==> config.mk <==
export PLATFORM = ihp-sg13g2
export DESIGN_NAME = scan_chain_loader
export DESIGN_NICKNAME = d
export VERILOG_FILES = /design/src/rtl/scan_chain_loader.sv
export SDC_FILE = /design/constraint.sdc
export NUM_CORES = 1
export LEC_CHECK = 0
export BUFFER_PORTS_ARGS = -buffer_cell sg13g2_buf_2
export CAP_MARGIN = 20
export CORE_ASPECT_RATIO = 1.1
export CORE_UTILIZATION = 25
export DETAILED_ROUTE_END_ITERATION = 12
export PLACE_DENSITY_LB_ADDON = 0.2
export SYNTH_ARGS = -nofsm -noshare
export SYNTH_HDL_FRONTEND = slang
export SYNTH_SLANG_ARGS = --single-unit
==> constraint.sdc <==
create_clock -name clk -period 2.8 [get_ports clk]
set_clock_uncertainty 0.2 [all_clocks]
set_input_delay 0.42 -clock clk [delete_from_list [all_inputs] [get_ports clk]]
set_output_delay 0.42 -clock clk [all_outputs]
set_load 0.05 [all_outputs]
==> src/rtl/scan_chain_loader.sv <==
// Scan chain loader: streams bytes from a valid/ready source into a serial
// configuration chain LSB first, optionally comparing the chain tail on readback.
module scan_chain_loader #(
    parameter int CHAIN_LEN = 29,
    parameter int CNT_WIDTH = 16
) (
    input  logic       clk,
    input  logic       rst_n,
    input  logic       start,
    input  logic       verify,
    input  logic       abort,
    input  logic [7:0] in_data,
    input  logic       in_valid,
    output logic       in_ready,
    output logic       scan_clk,
    output logic       scan_en,
    output logic       scan_in,
    input  logic       scan_out,
    output logic       busy,
    output logic       done,
    output logic       err
);

    typedef enum logic [2:0] {
        IDLE     = 3'd0,
        FETCH    = 3'd1,
        SHIFT_LO = 3'd2,
        SHIFT_HI = 3'd3,
        DONE     = 3'd4
    } state_t;

    localparam logic [CNT_WIDTH-1:0] LEN_C  = CNT_WIDTH'(CHAIN_LEN);
    localparam logic [CNT_WIDTH-1:0] ONE_C  = {{(CNT_WIDTH-1){1'b0}}, 1'b1};
    localparam logic [CNT_WIDTH-1:0] ZERO_C = {CNT_WIDTH{1'b0}};

    state_t               state_r;
    state_t               state_s;
    logic [CNT_WIDTH-1:0] bit_cnt_r;
    logic [CNT_WIDTH-1:0] cnt_inc_s;
    logic [2:0]           bit_idx_r;
    logic [7:0]           shifter_r;
    logic                 verify_r;
    logic                 take_s;
    logic                 in_ready_r;
    logic                 scan_clk_r;
    logic                 scan_en_r;
    logic                 scan_in_r;
    logic                 busy_r;
    logic                 done_r;
    logic                 err_r;

    assign cnt_inc_s = bit_cnt_r + ONE_C;

    assign in_ready = in_ready_r;
    assign scan_clk = scan_clk_r;
    assign scan_en  = scan_en_r;
    assign scan_in  = scan_in_r;
    assign busy     = busy_r;
    assign done     = done_r;
    assign err      = err_r;

    // Next-state decode; abort overrides every handshake and transition
    always_comb begin
        state_s = state_r;
        take_s  = 1'b0;
        if (abort && (state_r != IDLE)) begin
            state_s = IDLE;
        end else begin
            case (state_r)
                IDLE: begin
                    if (start) begin
                        state_s = FETCH;
                    end else begin
                        state_s = IDLE;
                    end
                end
                FETCH: begin
                    if (in_valid && in_ready_r) begin
                        take_s  = 1'b1;
                        state_s = SHIFT_LO;
                    end else begin
                        state_s = FETCH;
                    end
                end
                SHIFT_LO: state_s = SHIFT_HI;
                SHIFT_HI: begin
                    if (cnt_inc_s == LEN_C) begin
                        state_s = DONE;
                    end else if (bit_idx_r == 3'd7) begin
                        state_s = FETCH;
                    end else begin
                        state_s = SHIFT_LO;
                    end
                end
                DONE:    state_s = IDLE;
                default: state_s = IDLE;
            endcase
        end
    end

    // State, datapath and outputs; outputs are decoded from the next state so they align with it
    always_ff @(posedge clk) begin
        if (!rst_n) begin
            state_r    <= IDLE;
            bit_cnt_r  <= ZERO_C;
            bit_idx_r  <= 3'd0;
            shifter_r  <= 8'h00;
            verify_r   <= 1'b0;
            in_ready_r <= 1'b0;
            scan_clk_r <= 1'b0;
            scan_en_r  <= 1'b0;
            scan_in_r  <= 1'b0;
            busy_r     <= 1'b0;
            done_r     <= 1'b0;
            err_r      <= 1'b0;
        end else begin
            state_r    <= state_s;
            in_ready_r <= (state_s == FETCH);
            scan_en_r  <= (state_s == FETCH) || (state_s == SHIFT_LO) || (state_s == SHIFT_HI);
            scan_clk_r <= (state_s == SHIFT_HI);
            busy_r     <= (state_s != IDLE);
            done_r     <= (state_s == DONE);

            if ((state_r == IDLE) && start) begin
                verify_r  <= verify;
                err_r     <= 1'b0;
                bit_cnt_r <= ZERO_C;
            end

            if (take_s) begin
                shifter_r <= in_data;
                bit_idx_r <= 3'd0;
                scan_in_r <= in_data[0];
            end

            // shifter_r[0] is the bit currently presented on scan_in
            if ((state_r == SHIFT_LO) && (state_s == SHIFT_HI) && verify_r &&
                (scan_out != shifter_r[0])) begin
                err_r <= 1'b1;
            end

            if ((state_r == SHIFT_HI) && (state_s != IDLE)) begin
                bit_cnt_r <= cnt_inc_s;
                shifter_r <= {1'b0, shifter_r[7:1]};
                if (state_s == SHIFT_LO) begin
                    bit_idx_r <= bit_idx_r + 3'd1;
                    scan_in_r <= shifter_r[1];
                end
            end
        end
    end

endmodule

After elaboration in Yosys (flattened, before gate mapping)
Index checks and enable logic that the tools add are counted.
W data, S select, Z words.
{"block": "totals", "reg_bits": 38, "inputBits": 15}
{"block": "op_classes", "n_eq_ne": 10, "bitwise_logic": 1, "muxes": 21, "n_reduce_logical": 16, "add_sub_neg": 2}
{"op": "$mux W16", "n": 2}
{"op": "$add A16 B1 Y16 const B", "n": 1}
{"op": "$eq A16 B5 Y1 const B", "n": 1}
{"op": "$mux W3", "n": 5}
{"op": "$mux W7", "n": 2}
{"op": "$eq A3 B2 Y1 const B", "n": 4}
{"op": "$pmux W3 S4", "n": 1}
{"op": "$mux W1", "n": 9}
{"op": "$logic_and A1 B1 Y1", "n": 7}
{"op": "$eq A3 B1 Y1 const B", "n": 2}
{"op": "$eq A3 B3 Y1 const B", "n": 2}
{"op": "$reduce_bool A2 Y1", "n": 3}
{"op": "$reduce_bool A3 Y1", "n": 2}
{"op": "$mux W2", "n": 2}
{"op": "$add A3 B1 Y3 const B", "n": 1}
{"op": "$logic_not A3 Y1", "n": 1}
{"op": "$logic_or A1 B1 Y1", "n": 2}
{"op": "$reduce_or A2 Y1", "n": 1}
{"op": "$ne A1 B1 Y1", "n": 1}
{"op": "$not A1 Y1", "n": 1}

Longest topological paths before layout
Gate-level depths: netlist of run 1.
{"block": "depth", "ltp_word": 10, "mapped_depth": 7, "ltp_nobuf": 5}

Worst setup path before layout of run 1
OpenSTA, ideal clock, no wires.
{"block": "synth_timing", "kind": "register -> register", "startpoint": "register done (netlist name)", "endpoint": "register bit_cnt_r[10]", "setup_slack_ps": 1346, "t_required_ps": 2474, "t_arrival_ps": 1128, "setup_time_ps": 126, "stages_incl_launch_ff": 8, "path_cell_list": "dfrbpq_1 nor3_1 nand2_1 and2_1 buf_1 buf_2 o21ai_1 a21oi_1"}
{"element": "end signal, assigned", "line_no": "143", "source": "bit_cnt_r <= cnt_inc_s;"}
{"element": "end, declared", "line_no": "38", "source": "logic [CNT_WIDTH-1:0] bit_cnt_r;"}

Final worst setup path of run 1
{"block": "layout_timing", "startpoint": "register bit_cnt_r[0]", "endpoint": "register err_r (netlist: err)"}
{"block": "layout_via", "elab_chain_cells": 10, "word_cells_on_any_way": 11, "classes_between": "1 x add/sub; 2 x eq/ne; 4 x mux; 4 x reduce/logical"}
{"element": "$add A16 B1 Y16 *", "line_no": "52", "source": "assign cnt_inc_s = bit_cnt_r + ONE_C;"}
{"element": "$eq A16 B5 Y1 *", "line_no": "87", "source": "if (cnt_inc_s == LEN_C) begin"}
{"element": "$mux W3 *", "line_no": "87"}
{"element": "$pmux W3 S4 *", "line_no": "69", "source": "case (state_r)"}
{"element": "$mux W3 *", "line_no": "66", "source": "if (abort && (state_r != IDLE)) begin"}
{"element": "$eq A3 B2 Y1 *", "line_no": "137", "source": "if ((state_r == SHIFT_LO) && (state_s == SHIFT_HI) && verify_r &&"}
{"element": "$logic_and A1 B1 Y1 * (3 in series)", "line_no": "137"}
{"element": "$mux W1 / $reduce_bool A2 Y1 (equally long branches)"}
{"element": "end signal, assigned", "line_no": "115", "source": "err_r <= 1'b0;"}
{"element": "end signal, assigned", "line_no": "126", "source": "err_r <= 1'b0;"}
{"element": "end signal, assigned", "line_no": "139", "source": "err_r <= 1'b1;"}
{"element": "end, declared", "line_no": "50", "source": "logic err_r;"}
Mark *: on every way between the ends. The rest lies on a longest branch, timed or not.
A chain may end at the register's enable or synchronous reset.

==> impl_metrics.csv, run 1 <==
group,metric,value,unit
power,p_sw,173.6,uW
setup_path,cp_max_fo,8,
power,comb_power_share,6.1,%
place,dp_slack,1.016,ns
setup_path,r2r_end,"err$_SDFFE_PN0P_",
clock_network,h-tree-depth,3,
final_layout,layout.nets,323,
sta,tightest_slew,0.3626,ns
logic_synthesis,synth.top_cells.by_area,"dfrbpq_1 48%, nor2_1 7.2%, a21oi_1 6.3%, mux2_1 5.8%, o21ai_1 5.8%",
place,place_congestion,0.4447,
setup_path,r2r-start,"bit_cnt_r[0]$_SDFFE_PN0P_",
grt,grt_max_degree,9,
logic_synthesis,ys_ff_latch,37,
die,dieArea,24770,um2
clock_network,cts_hold_buf,0,
place,numPortBuffers,21,
final_layout,diodes,0,
final_layout,multi_input_area,1769,um2
sta,fin_tns_setup,0,ns
logic_synthesis,synth_compound_area_share,13.76,%
final_layout,area.growth.synth_to_final,15.85,%
sta,rsz0062_at_grt,"no",
logic_synthesis,yosys.area_share.simple,27.29,%
grt,grt_pass1_vias,1820,
clock_network,root_buffer,"buf_4",
clock_network,insertion_delay,0.23,ns
detailed_routing,ant_nets,0,
detailed_routing,wl_metal2,3880,um
detailed_routing,routed-wl-metal4,148,um
clock_network,clockBufferDepth,2,
worst_hold_path,worst_hold_path_type,"register to register",
sta,maxSlewHeadroom,85.54,%
logic_synthesis,synth_cell_types,29,
setup_path,crit_path_start_kind,"register",
clock_network,clk_pin_slew,0.04,ns
logic_synthesis,synth_xor_area_share,0.3878,%
clock_network,cts_sinks,37,
sta,period_needed,1.731,ns
sta,hold_viol,0,
final_layout,final_core_util,29.93,%
setup_path,arrival,1.63,ns
power,leakagePower,641.8,nW
logic_synthesis,ys_warn_count,1,
grt,overflow,0,
logic_synthesis,yosysTopAreaCellShare,48.43,%
setup_path,path_class,"register to register",
die,die_h,163.3,um
logic_synthesis,synthMuxAreaShare,5.817,%
final_layout,nFillCells,1008,
detailed_routing,dr.pass1.iters,4,
die,row_count,33,
setup_path,startpoint,"bit_cnt_r[0]$_SDFFE_PN0P_",
grt,grt_pass1_wl,11400,um
clock_network,numCtsBuffers,9,
power,finalPower,1.043,mW
setup_path,required,2.70,ns
sta,period_share,61.83,%
detailed_routing,drcViolationCount,0,
clock_network,cts_tree,"built",
logic_synthesis,synth_seq_area_share,48.43,%
sta,setup_slack,1.069,ns
sta,drv_fanout,0,
detailed_routing,num_vias,1795,
worst_hold_path,hold_depth,2,
final_layout,drive_gt1_share,11.00,%
clock_network,cts_resized,0,
power,seqPwrFrac,70.0,%
die,dieWidth,151.7,um
sta,setup_violations,0,
power,internal_power,868.4,uW
setup_path,rrSetupSlack,1.07,ns
grt,grtUsageTotal,4.150,%
worst_hold_path,hold_start,"err$_SDFFE_PN0P_",
die,taps,0,
sta,slew_viol_final,0,
power,power_density,240.4,nW/um2
sta,max_freq,577.6,MHz
power,switching_share,16.65,%
detailed_routing,first_iter_violations,113,
die,boundaryPins,22,
grt,antenna_found_initial,0,
logic_synthesis,yosysTopAreaCell,"dfrbpq_1",
detailed_routing,metal3_length,2858,um
detailed_routing,wire_per_inst,22.29,um
final_layout,ff_latch_area,1813,um2
power,ir_worst_vdd,0.002250,V
detailed_routing,vias_per_cell,5.809,
power,power_frac_clock,23.8,%
clock_network,cts_setup_buffers,0,
setup_path,end_kind,"register",
logic_synthesis,syn_avg_cell_area,15.73,um2
place,dp_hpwl,5222,um
logic_synthesis,synth_area,3743,um2
detailed_routing,wl,6888,um
run,drv_cap,0,
die,initial_utilization,25.83,%
logic_synthesis,synth_comb_area_leader,"simple AND/OR/NAND/NOR gates",
logic_synthesis,synth_cells,238,
setup_path,r2r_cells,5,
run_status,outcome,"finished clean",
die,core_area,14490,um2
worst_hold_path,min_to,"err$_SDFFE_PN0P_",
==> placed cells by master, fill, tap and decap left out, types with 9 or more instances in the layout <==
cell and instances:
buf_1 13, dfrbpq_1 37, inv_1 13, nand2_1 12, a21oi_1 26, nor2_1 37, buf_2 21, nor3_1 12
nand3_1 9, o21ai_1 24, mux2_1 12, tiehi 37, buf_4 9
==> stage by stage <==
stage | area [um2] | std cells | hold slack (ns)
6_report | 4336 | 309 | 0.1034
5_1_grt | 4336 | 309 | 0.1225
4_1_cts | 4336 | 309 | 0.1069
3_5_place_dp | 4189 | 297 | 0.09372
3_3_place_gp | 4189 | 297 | 0.09193
2_1_floorplan | 4004 | 274 | 0.07642
==> routing by layer <==
metal | vias up | global-route usage [%] | share of wire [%]
Metal1 | 981 | - | -
Metal2 | 788 | 11.49 | 56
Metal3 | 26 | 5.891 | 41
Metal4 | 0 | 0 | 2.1
Metal5 | - | 0 | 0
==> cell type report <==
class,instances,area share (%)
Clock buffer,9,3.013
Clock inverter,3,0.3766
Inverter,10,1.255
Multi-Input combinational cell,179,40.79
Sequential cell,37,41.80
Tie cell,37,6.192
Timing Repair Buffer,34,6.569
==> cell families after synthesis <==
group	count (synthesis)
AND/OR/NAND/NOR	111
AO/OA/AOI/OAI	55
flip-flops	37
buffers and inverters	21
multiplexers	12
XOR/XNOR	1
other	1
==> synth_stat cells <==
master and n:
or4_1 2, nor4_1 5, nand2_1 12, inv_1 10
a21oi_1 26, nand2b_1 2, mux2_1 12, a221oi_1 2
nand3_1 9, tiehi 1, and3_1 1, nor3_1 12
o21ai_1 24, nor2b_1 1, nor4_2 1, buf_1 8
buf_2 2, nand4_1 8, nand3b_1 8, or3_2 1
and2_1 6, or2_1 3, buf_8 1, nor2_1 37
a22oi_1 3, or4_2 2, xor2_1 1, dfrbpq_1 37
or3_1 1
==> flip-flops by register name, indices dropped and copies added, names as in the netlist, 2 cells and up <==
name / flops
bit_idx_r: 3
state_r: 2
shifter_r: 8
bit_cnt_r: 16
==> critical path: stages, from the launching register on <==
cell      delay, ns
dfrbpq_1       0.26
nand4_1        0.25
nor4_2         0.24
a22oi_1        0.23
a221oi_1       0.31
o21ai_1        0.12
==> power groups by stage <==
stage	registers, mW	clock network, mW	logic, mW
2_1_floorplan	0.748	0	0.0343
3_3_place_gp	0.739	0	0.0646
3_5_place_dp	0.739	0	0.0642
4_1_cts	0.730	0.262	0.0645
5_1_grt	0.730	0.284	0.0727
6_report	0.730	0.249	0.0638
==> worst max-delay path by stage <==
stage                            endpoint  slack [ns]  cells after the start
2_1_floorplan  bit_cnt_r[10]$_SDFFE_PN0P_        1.35                      7
3_3_place_gp    shifter_r[7]$_SDFFE_PP0P_        1.03                      7
3_5_place_dp   bit_cnt_r[14]$_SDFFE_PN0P_        1.02                      8
4_1_cts                  err$_SDFFE_PN0P_        1.06                      5
5_1_grt                  err$_SDFFE_PN0P_        0.89                      5
6_report                 err$_SDFFE_PN0P_        1.07                      5
No activity file was read; power rests on OpenSTA's default activity.
==> run 2, diff against run 1 <==
ABC_AREA = 1   (was not set)
clock period = 1.7 ns   (was 2.8 ns; I/O delays follow)
==> run 2 against run 1 <==
  * The run now ends with negative setup slack unresolved
  * Worst hold slack lost 0.071 ns
  * Final cell count grew 26%
  * Area after synthesis shrank 1.6%
  * Design area grew 12%
  * Clock power grew 79%
  * Sequential power grew 66%
  * Routed wire length shrank 0.58%
  * Flip-flop and latch count is the same
  * Combinational power grew 110%
  * Worst setup slack lost 1.4 ns
  * Power grew 72%
  * Fmax shrank 13%
  * Largest cell class unchanged
  * Highest routed layer unchanged
==> impl_metrics.csv, run 2 <==
group,metric,value,unit
run_status,outcome,"finished, violations left",
run_status,violations,"negative setup slack",
final_layout,nFillCells,1004,
logic_synthesis,ys.flop_type,"dfrbpq_1",
sta,setup_slack,-0.2951,ns
logic_synthesis,synth_compound_area_share,13.50,%
logic_synthesis,ys_warn_count,1,
power,leakagePower,600.6,nW
run,drv_cap,0,
logic_synthesis,yosys.area_share.simple,29.46,%
die,boundaryPins,22,
sta,fin_tns_setup,-2.938,ns
final_layout,drive_gt1_share,18.77,%
detailed_routing,vias_per_cell,4.884,
detailed_routing,dr.pass1.iters,4,
logic_synthesis,synth.top_cells.by_area,"dfrbpq_1 49%, nand2_1 9.5%, a21oi_1 7.9%, nand2_2 4.1%, inv_1 3.8%",
final_layout,top_register,"bit_cnt_r",
clock_network,cts_sinks,37,
logic_synthesis,synth_area,3683,um2
sta,setup_violations,13,
die,row_count,33,
setup_path,cp_max_fo,3,
logic_synthesis,synth_cell_types,24,
place,dp_slack,-0.3053,ns
grt,grtUsageTotal,4.065,%
grt,grt_pass1_vias,1924,
logic_synthesis,yosysMostFrequentCell,"nand2_1",
detailed_routing,num_vias,1900,
logic_synthesis,synth_seq_area_share,49.21,%
final_layout,largest_reg_flops,16,
place,place_congestion,0.4728,
final_layout,multi_input_area,1682,um2
die,initial_utilization,25.63,%
sta,rsz0062_at_grt,"yes",
logic_synthesis,yosysTopAreaCellShare,49.21,%
die,taps,0,
place,numPortBuffers,21,
grt,grt_max_degree,9,
final_layout,mostFrequentLayoutCells,"69 x buf_1, 47 x nand2_1, 37 x tiehi, 33 x dfrbpq_1, 31 x a21oi_1",
clock_network,numCtsBuffers,9,
setup_path,end_kind,"register",
final_layout,ff_latch_area,1820,um2
final_layout,final_area,4843,um2
sta,hold_viol,0,
die,die_h,162.3,um
sta,max_freq,501.2,MHz
logic_synthesis,ys_ff_latch,37,
final_layout,reg_top3,"bit_cnt_r: 16 flops, shifter_r: 8 flops, bit_idx_r: 3 flops",
sta,drv_fanout,0,
detailed_routing,drcViolationCount,0,
clock_network,root_buffer,"buf_4",
clock_network,clk_pin_slew,0.05,ns
logic_synthesis,synthTopCellsByCount,"48 x nand2_1, 37 x dfrbpq_1, 32 x a21oi_1",
die,dieArea,24460,um2
detailed_routing,ant_nets,0,
clock_network,cts_tree,"built",
final_layout,area.growth.synth_to_final,31.48,%
clock_network,clockBufferDepth,2,
sta,slew_viol_final,0,
logic_synthesis,synthMuxAreaShare,0,%
clock_network,h-tree-depth,3,
place,dpl-instance-area,4473,um2
logic_synthesis,synth_comb_area_leader,"simple AND/OR/NAND/NOR gates",
detailed_routing,first_iter_violations,111,
logic_synthesis,yosysTopAreaCell,"dfrbpq_1",
die,core_area,14370,um2
setup_path,required,1.62,ns
final_layout,layout.nets,399,
grt,antenna_found_initial,0,
power,ir_worst_vdd,0.004591,V
sta,maxSlewHeadroom,90.25,%
clock_network,insertion_delay,0.23,ns
grt,grt_pass1_wl,11020,um
logic_synthesis,synth_xor_area_share,1.970,%
power,power_density,369.8,nW/um2
final_layout,layout_commonest_cell,"buf_1",
logic_synthesis,syn_avg_cell_area,14.67,um2
sta,period_share,117.4,%
sta,tightest_slew,0.2444,ns
grt,overflow,0,
detailed_routing,wire_per_inst,17.60,um
final_layout,diodes,0,
worst_hold_path,worst_hold_path_type,"primary input to register",
place,dp_hpwl,5206,um
sta,period_needed,1.995,ns
die,dieWidth,150.7,um
logic_synthesis,synth_cells,251,
setup_path,crit_path_start_kind,"register",
setup_path,arrival,1.92,ns
detailed_routing,wl,6848,um
setup_path,path_class,"register to register",
run 2: cell types whose count changed in the layout (fill, tap and decap cells not counted), sizes merged, moves of 14 or more:
cell / change
nor2: -14
o21ai: -14
nand2: +50
buf: +60
inv: +16
run 2: final cells by class:
type	count	area share, %
Clock buffer	13	3.297
Clock inverter	3	0.3372
Inverter	26	2.960
Multi-Input combinational cell	180	34.73
Sequential cell	37	37.58
Tie cell	37	5.545
Timing Repair Buffer	93	15.55
run 2: metal layers:
layer | global-route usage [%] | vias to the layer above | routed length, um
Metal1 | - | 1086 | -
Metal2 | 10.03 | 798 | 3946
Metal3 | 6.562 | 16 | 2831
Metal4 | 0 | 0 | 70
Metal5 | 0 | - | 0
run 2: logic make-up after synthesis:
kind of cell	after synthesis
buffers and inverters	33
xor gates and xnor gates	5
AOI/OAI and AO/OA	50
other	1
and+or+nand+nor	125
DFF	37
run 2: per-stage QoR:
step / cells / utilization [%] / hold WS, ns / power [mW]
floorplan: 287 / - / 0.06813 / 1.312
global placement: 354 / 31.12 / 0.08414 / 1.354
detailed placement: 354 / 31.12 / 0.08613 / 1.356
CTS: 386 / 33.41 / 0.01245 / 1.812
global route: 389 / 33.70 / 0.01248 / 1.871
finish: 389 / 33.70 / 0.03259 / 1.791
run 2: what timing repair did:
item                       4_1_cts  5_1_grt
setup endpoints to repair       12       14
resized for setup                4        3
hold endpoints to repair         1        1
pin swaps                        2        4
hold buffers                     2        1
setup buffers                   14        3
run 2: critical path, cell delays in order, from the launching register on:
cell	delay, ns
dfrbpq_2	0.19
nand2_2	0.06
nor2_2	0.06
nand4_1	0.08
buf_2	0.10
buf_1	0.07
nor2_2	0.05
nand3_1	0.13
xnor2_1	0.14
nor2_1	0.07
nand2_1	0.07
nor2_2	0.06
nand2_2	0.05
nor2b_2	0.06
nand2_2	0.07
nand2_2	0.05
nand2_2	0.07
nor2_2	0.07
nand2_2	0.09
nor2_1	0.09
nor2_2	0.05
run 2: final timing paths:
kind / depth (start not counted) / end / startpoint / slack (ns)
setup reg to reg: 20 / scan_in$_SDFF_PN0_ / bit_cnt_r[2]$_SDFFE_PN0P_ / -0.30
hold reg to reg: 2 / shifter_r[6]$_SDFFE_PN0P_ / shifter_r[6]$_SDFFE_PN0P_ / 0.09
setup / recovery: 20 / scan_in$_SDFF_PN0_ / bit_cnt_r[2]$_SDFFE_PN0P_ / -0.30
hold / removal: 3 / shifter_r[5]$_SDFFE_PN0P_ / in_data[5] / 0.03
run 2: where the power goes:
part | switching, mW | internal, mW
registers | 0.00597 | 1.21
clock network | 0.220 | 0.226
logic | 0.0874 | 0.0460
==> run 3, diff against run 2 <==
MAX_ROUTING_LAYER = Metal4   (was not set)
==> run 3 against run 2 <==
  * The flow still finishes with violations (negative setup slack)
  * Via count shrank 0.32%
  * Critical endpoint unchanged
  * Die area is the same
  * Design area grew 0.19%
  * Sequential power is essentially flat
  * Fmax shrank 0.45%
  * Utilization grew 0.063 points
  * Critical path type unchanged
  * Register-to-register slack is essentially flat
  * Final cell count is the same
  * Critical path depth is the same
  * Count of clock-buffer cells in the layout is the same
==> impl_metrics.csv, run 3 (synthesis results as in run 2) <==
group,metric,value,unit
run_status,outcome,"finished, violations left",
run_status,violations,"negative setup slack",
place,dp_hpwl,5206,um
sta,max_freq,499.0,MHz
setup_path,required,1.62,ns
setup_path,cp_slowest_cell,"dfrbpq_2",
die,core_area,14370,um2
clock_network,cts_sinks,37,
sta,period_share,117.9,%
clock_network,insertion_delay,0.23,ns
final_layout,reg_top3,"bit_cnt_r: 16 flops, shifter_r: 8 flops, bit_idx_r: 3 flops",
setup_path,startpoint,"bit_cnt_r[2]$_SDFFE_PN0P_",
setup_path,end_kind,"register",
clock_network,numCtsBuffers,9,
power,finalPower,1.795,mW
final_layout,mostFrequentLayoutCells,"68 x buf_1, 46 x nand2_1, 37 x tiehi, 33 x dfrbpq_1, 31 x a21oi_1",
detailed_routing,wl,6823,um
sta,whs,0.03386,ns
clock_network,h-tree-depth,3,
clock_network,root_buffer,"buf_4",
worst_hold_path,hold_depth,3,
final_layout,diodes,0,
die,dieArea,24460,um2
final_layout,ff_latch_area,1820,um2
final_layout,layout_commonest_cell,"buf_1",
setup_path,cp_max_fo,3,
final_layout,multi_input_area,1689,um2
detailed_routing,wire_per_inst,17.54,um
setup_path,crit_path_cell_trace,"nand2_2 > nor2_2 > nand4_1 > buf_2 > buf_1 > nor2_2 > nand3_1 > xnor2_1 > nor2_1 > nand2_1 > nor2_2 > nand2_2 > nor2b_2 > nand2_2 > nand2_2 > nand2_2 > nor2_2 > nand2_2 > nor2_1 > nor2_2",
final_layout,final_core_util,33.76,%
sta,tightest_slew,0.2436,ns
worst_hold_path,worst_hold_path_type,"primary input to register",
die,row_count,33,
final_layout,drive_gt1_share,19.54,%
grt,grt_pass1_vias,1944,
clock_network,cts_tree,"built",
detailed_routing,drcViolationCount,0,
grt,antenna_found_initial,0,
sta,rsz0062_at_grt,"yes",
detailed_routing,ant_nets,0,
worst_hold_path,hold_start,"in_data[5]",
die,taps,0,
sta,setup_slack,-0.3042,ns
sta,drv_fanout,0,
sta,hold_viol,0,
die,dieWidth,150.7,um
clock_network,clk_pin_slew,0.05,ns
setup_path,crit_path_start_kind,"register",
setup_path,worst-path-stages,20,
detailed_routing,dr.pass1.iters,4,
detailed_routing,first_iter_violations,106,
detailed_routing,vias_per_cell,4.869,
detailed_routing,num_vias,1894,
die,die_h,162.3,um
setup_path,cp.buffers_inverters,2,
setup_path,arrival,1.93,ns
grt,grtUsageTotal,5.605,%
sta,maxSlewHeadroom,90.28,%
place,place_congestion,0.5838,
power,ir_worst_vdd,0.003640,V
final_layout,layout.nets,399,
die,initial_utilization,25.63,%
final_layout,largest_reg_flops,16,
clock_network,clockBufferDepth,2,
sta,slew_viol_final,0,
grt,overflow,0,
final_layout,top_register,"bit_cnt_r",
setup_path,path_class,"register to register",
place,numPortBuffers,21,
setup_path,r2r-start,"bit_cnt_r[2]$_SDFFE_PN0P_",
run,drv_cap,0,
power,leakagePower,600.1,nW
final_layout,area.growth.synth_to_final,31.72,%
grt,grt_pass1_wl,11030,um
sta,period_needed,2.004,ns
final_layout,nFillCells,1004,
setup_path,critPathTopFamily,"simple AND/OR/NAND/NOR gates",
sta,setup_violations,13,
power,power_density,370.0,nW/um2
setup_path,r2r_cells,20,
grt,grt_max_degree,9,
setup_path,crit_top_cell,"nand2_2",
setup_path,slowest_delay,0.19,ns
die,boundaryPins,22,
[run 3: changes by cell type in the layout (fill, tap and decap cells not counted)]
cell     before  now
buf_1        69   68
buf_2        24   25
nand2_1      47   46
nand2_2      15   16
nor2_1       13   12
nor2_2       10   11
[run 3: path summary, 6_finish.rpt]
| kind | end | slack, ns |
|---|---|---|
| worst min register to register | shifter_r[6]$_SDFFE_PN0P_ | 0.10 |
| worst min-delay path | shifter_r[5]$_SDFFE_PN0P_ | 0.03 |
| worst max-delay path | scan_in$_SDFF_PN0_ | -0.30 |
| worst max register to register | scan_in$_SDFF_PN0_ | -0.30 |
[run 3: worst reg2reg max path: stages (launching register included)]
cell and delay [ns]:
dfrbpq_2 0.19, nand2_2 0.06, nor2_2 0.06, nand4_1 0.08, buf_2 0.10, buf_1 0.07
nor2_2 0.05, nand3_1 0.13, xnor2_1 0.14, nor2_1 0.07, nand2_1 0.07, nor2_2 0.06
nand2_2 0.06, nor2b_2 0.06, nand2_2 0.07, nand2_2 0.05, nand2_2 0.07, nor2_2 0.07
nand2_2 0.09, nor2_1 0.09, nor2_2 0.05
[run 3: repair_timing]
item / CTS / global route
hold buffers: 2 / 1
pin swaps: 2 / 4
setup buffers: 14 / 4
endpoints found under the hold margin: 1 / 1
setup endpoints to repair: 12 / 14
gates resized for setup: 4 / 6
[run 3: through the flow]
stage	cell area (um2)	instances	worst slack [ns]	TNS, ns
3_3_place_gp	4473	354	-0.2898	-2.577
3_5_place_dp	4473	354	-0.3053	-2.765
5_1_grt	4852	389	-0.4854	-5.551
4_1_cts	4801	386	-0.2757	-2.701
2_1_floorplan	3954	287	-0.2069	-1.636
6_report	4852	389	-0.3042	-2.900
[run 3: layer usage]
layer	global-route usage (%)	vias up	wire, um
Metal4	0	0	97
Metal1	-	1087	-
Metal3	6.562	19	2773
Metal2	10.01	788	3952
Metal5	-	-	0
[run 3: area by class of cell]
| type | instances | area share (%) |
|---|---|---|
| clock inverters | 3 | 0.3366 |
| clock buffers | 13 | 3.291 |
| tie cells | 37 | 5.535 |
| multi-input cells | 180 | 34.82 |
| flip-flops and latches | 37 | 37.51 |
| repair buffers | 93 | 15.56 |
| inverters | 26 | 2.954 |
[run 3: power by group]
group | switching, mW | total [mW] | internal (mW)
clock | 0.222 | 0.449 | 0.226
sequential | 0.00601 | 1.21 | 1.21
combinational | 0.0884 | 0.136 | 0.0471
total | 0.317 | 1.80 | 1.48
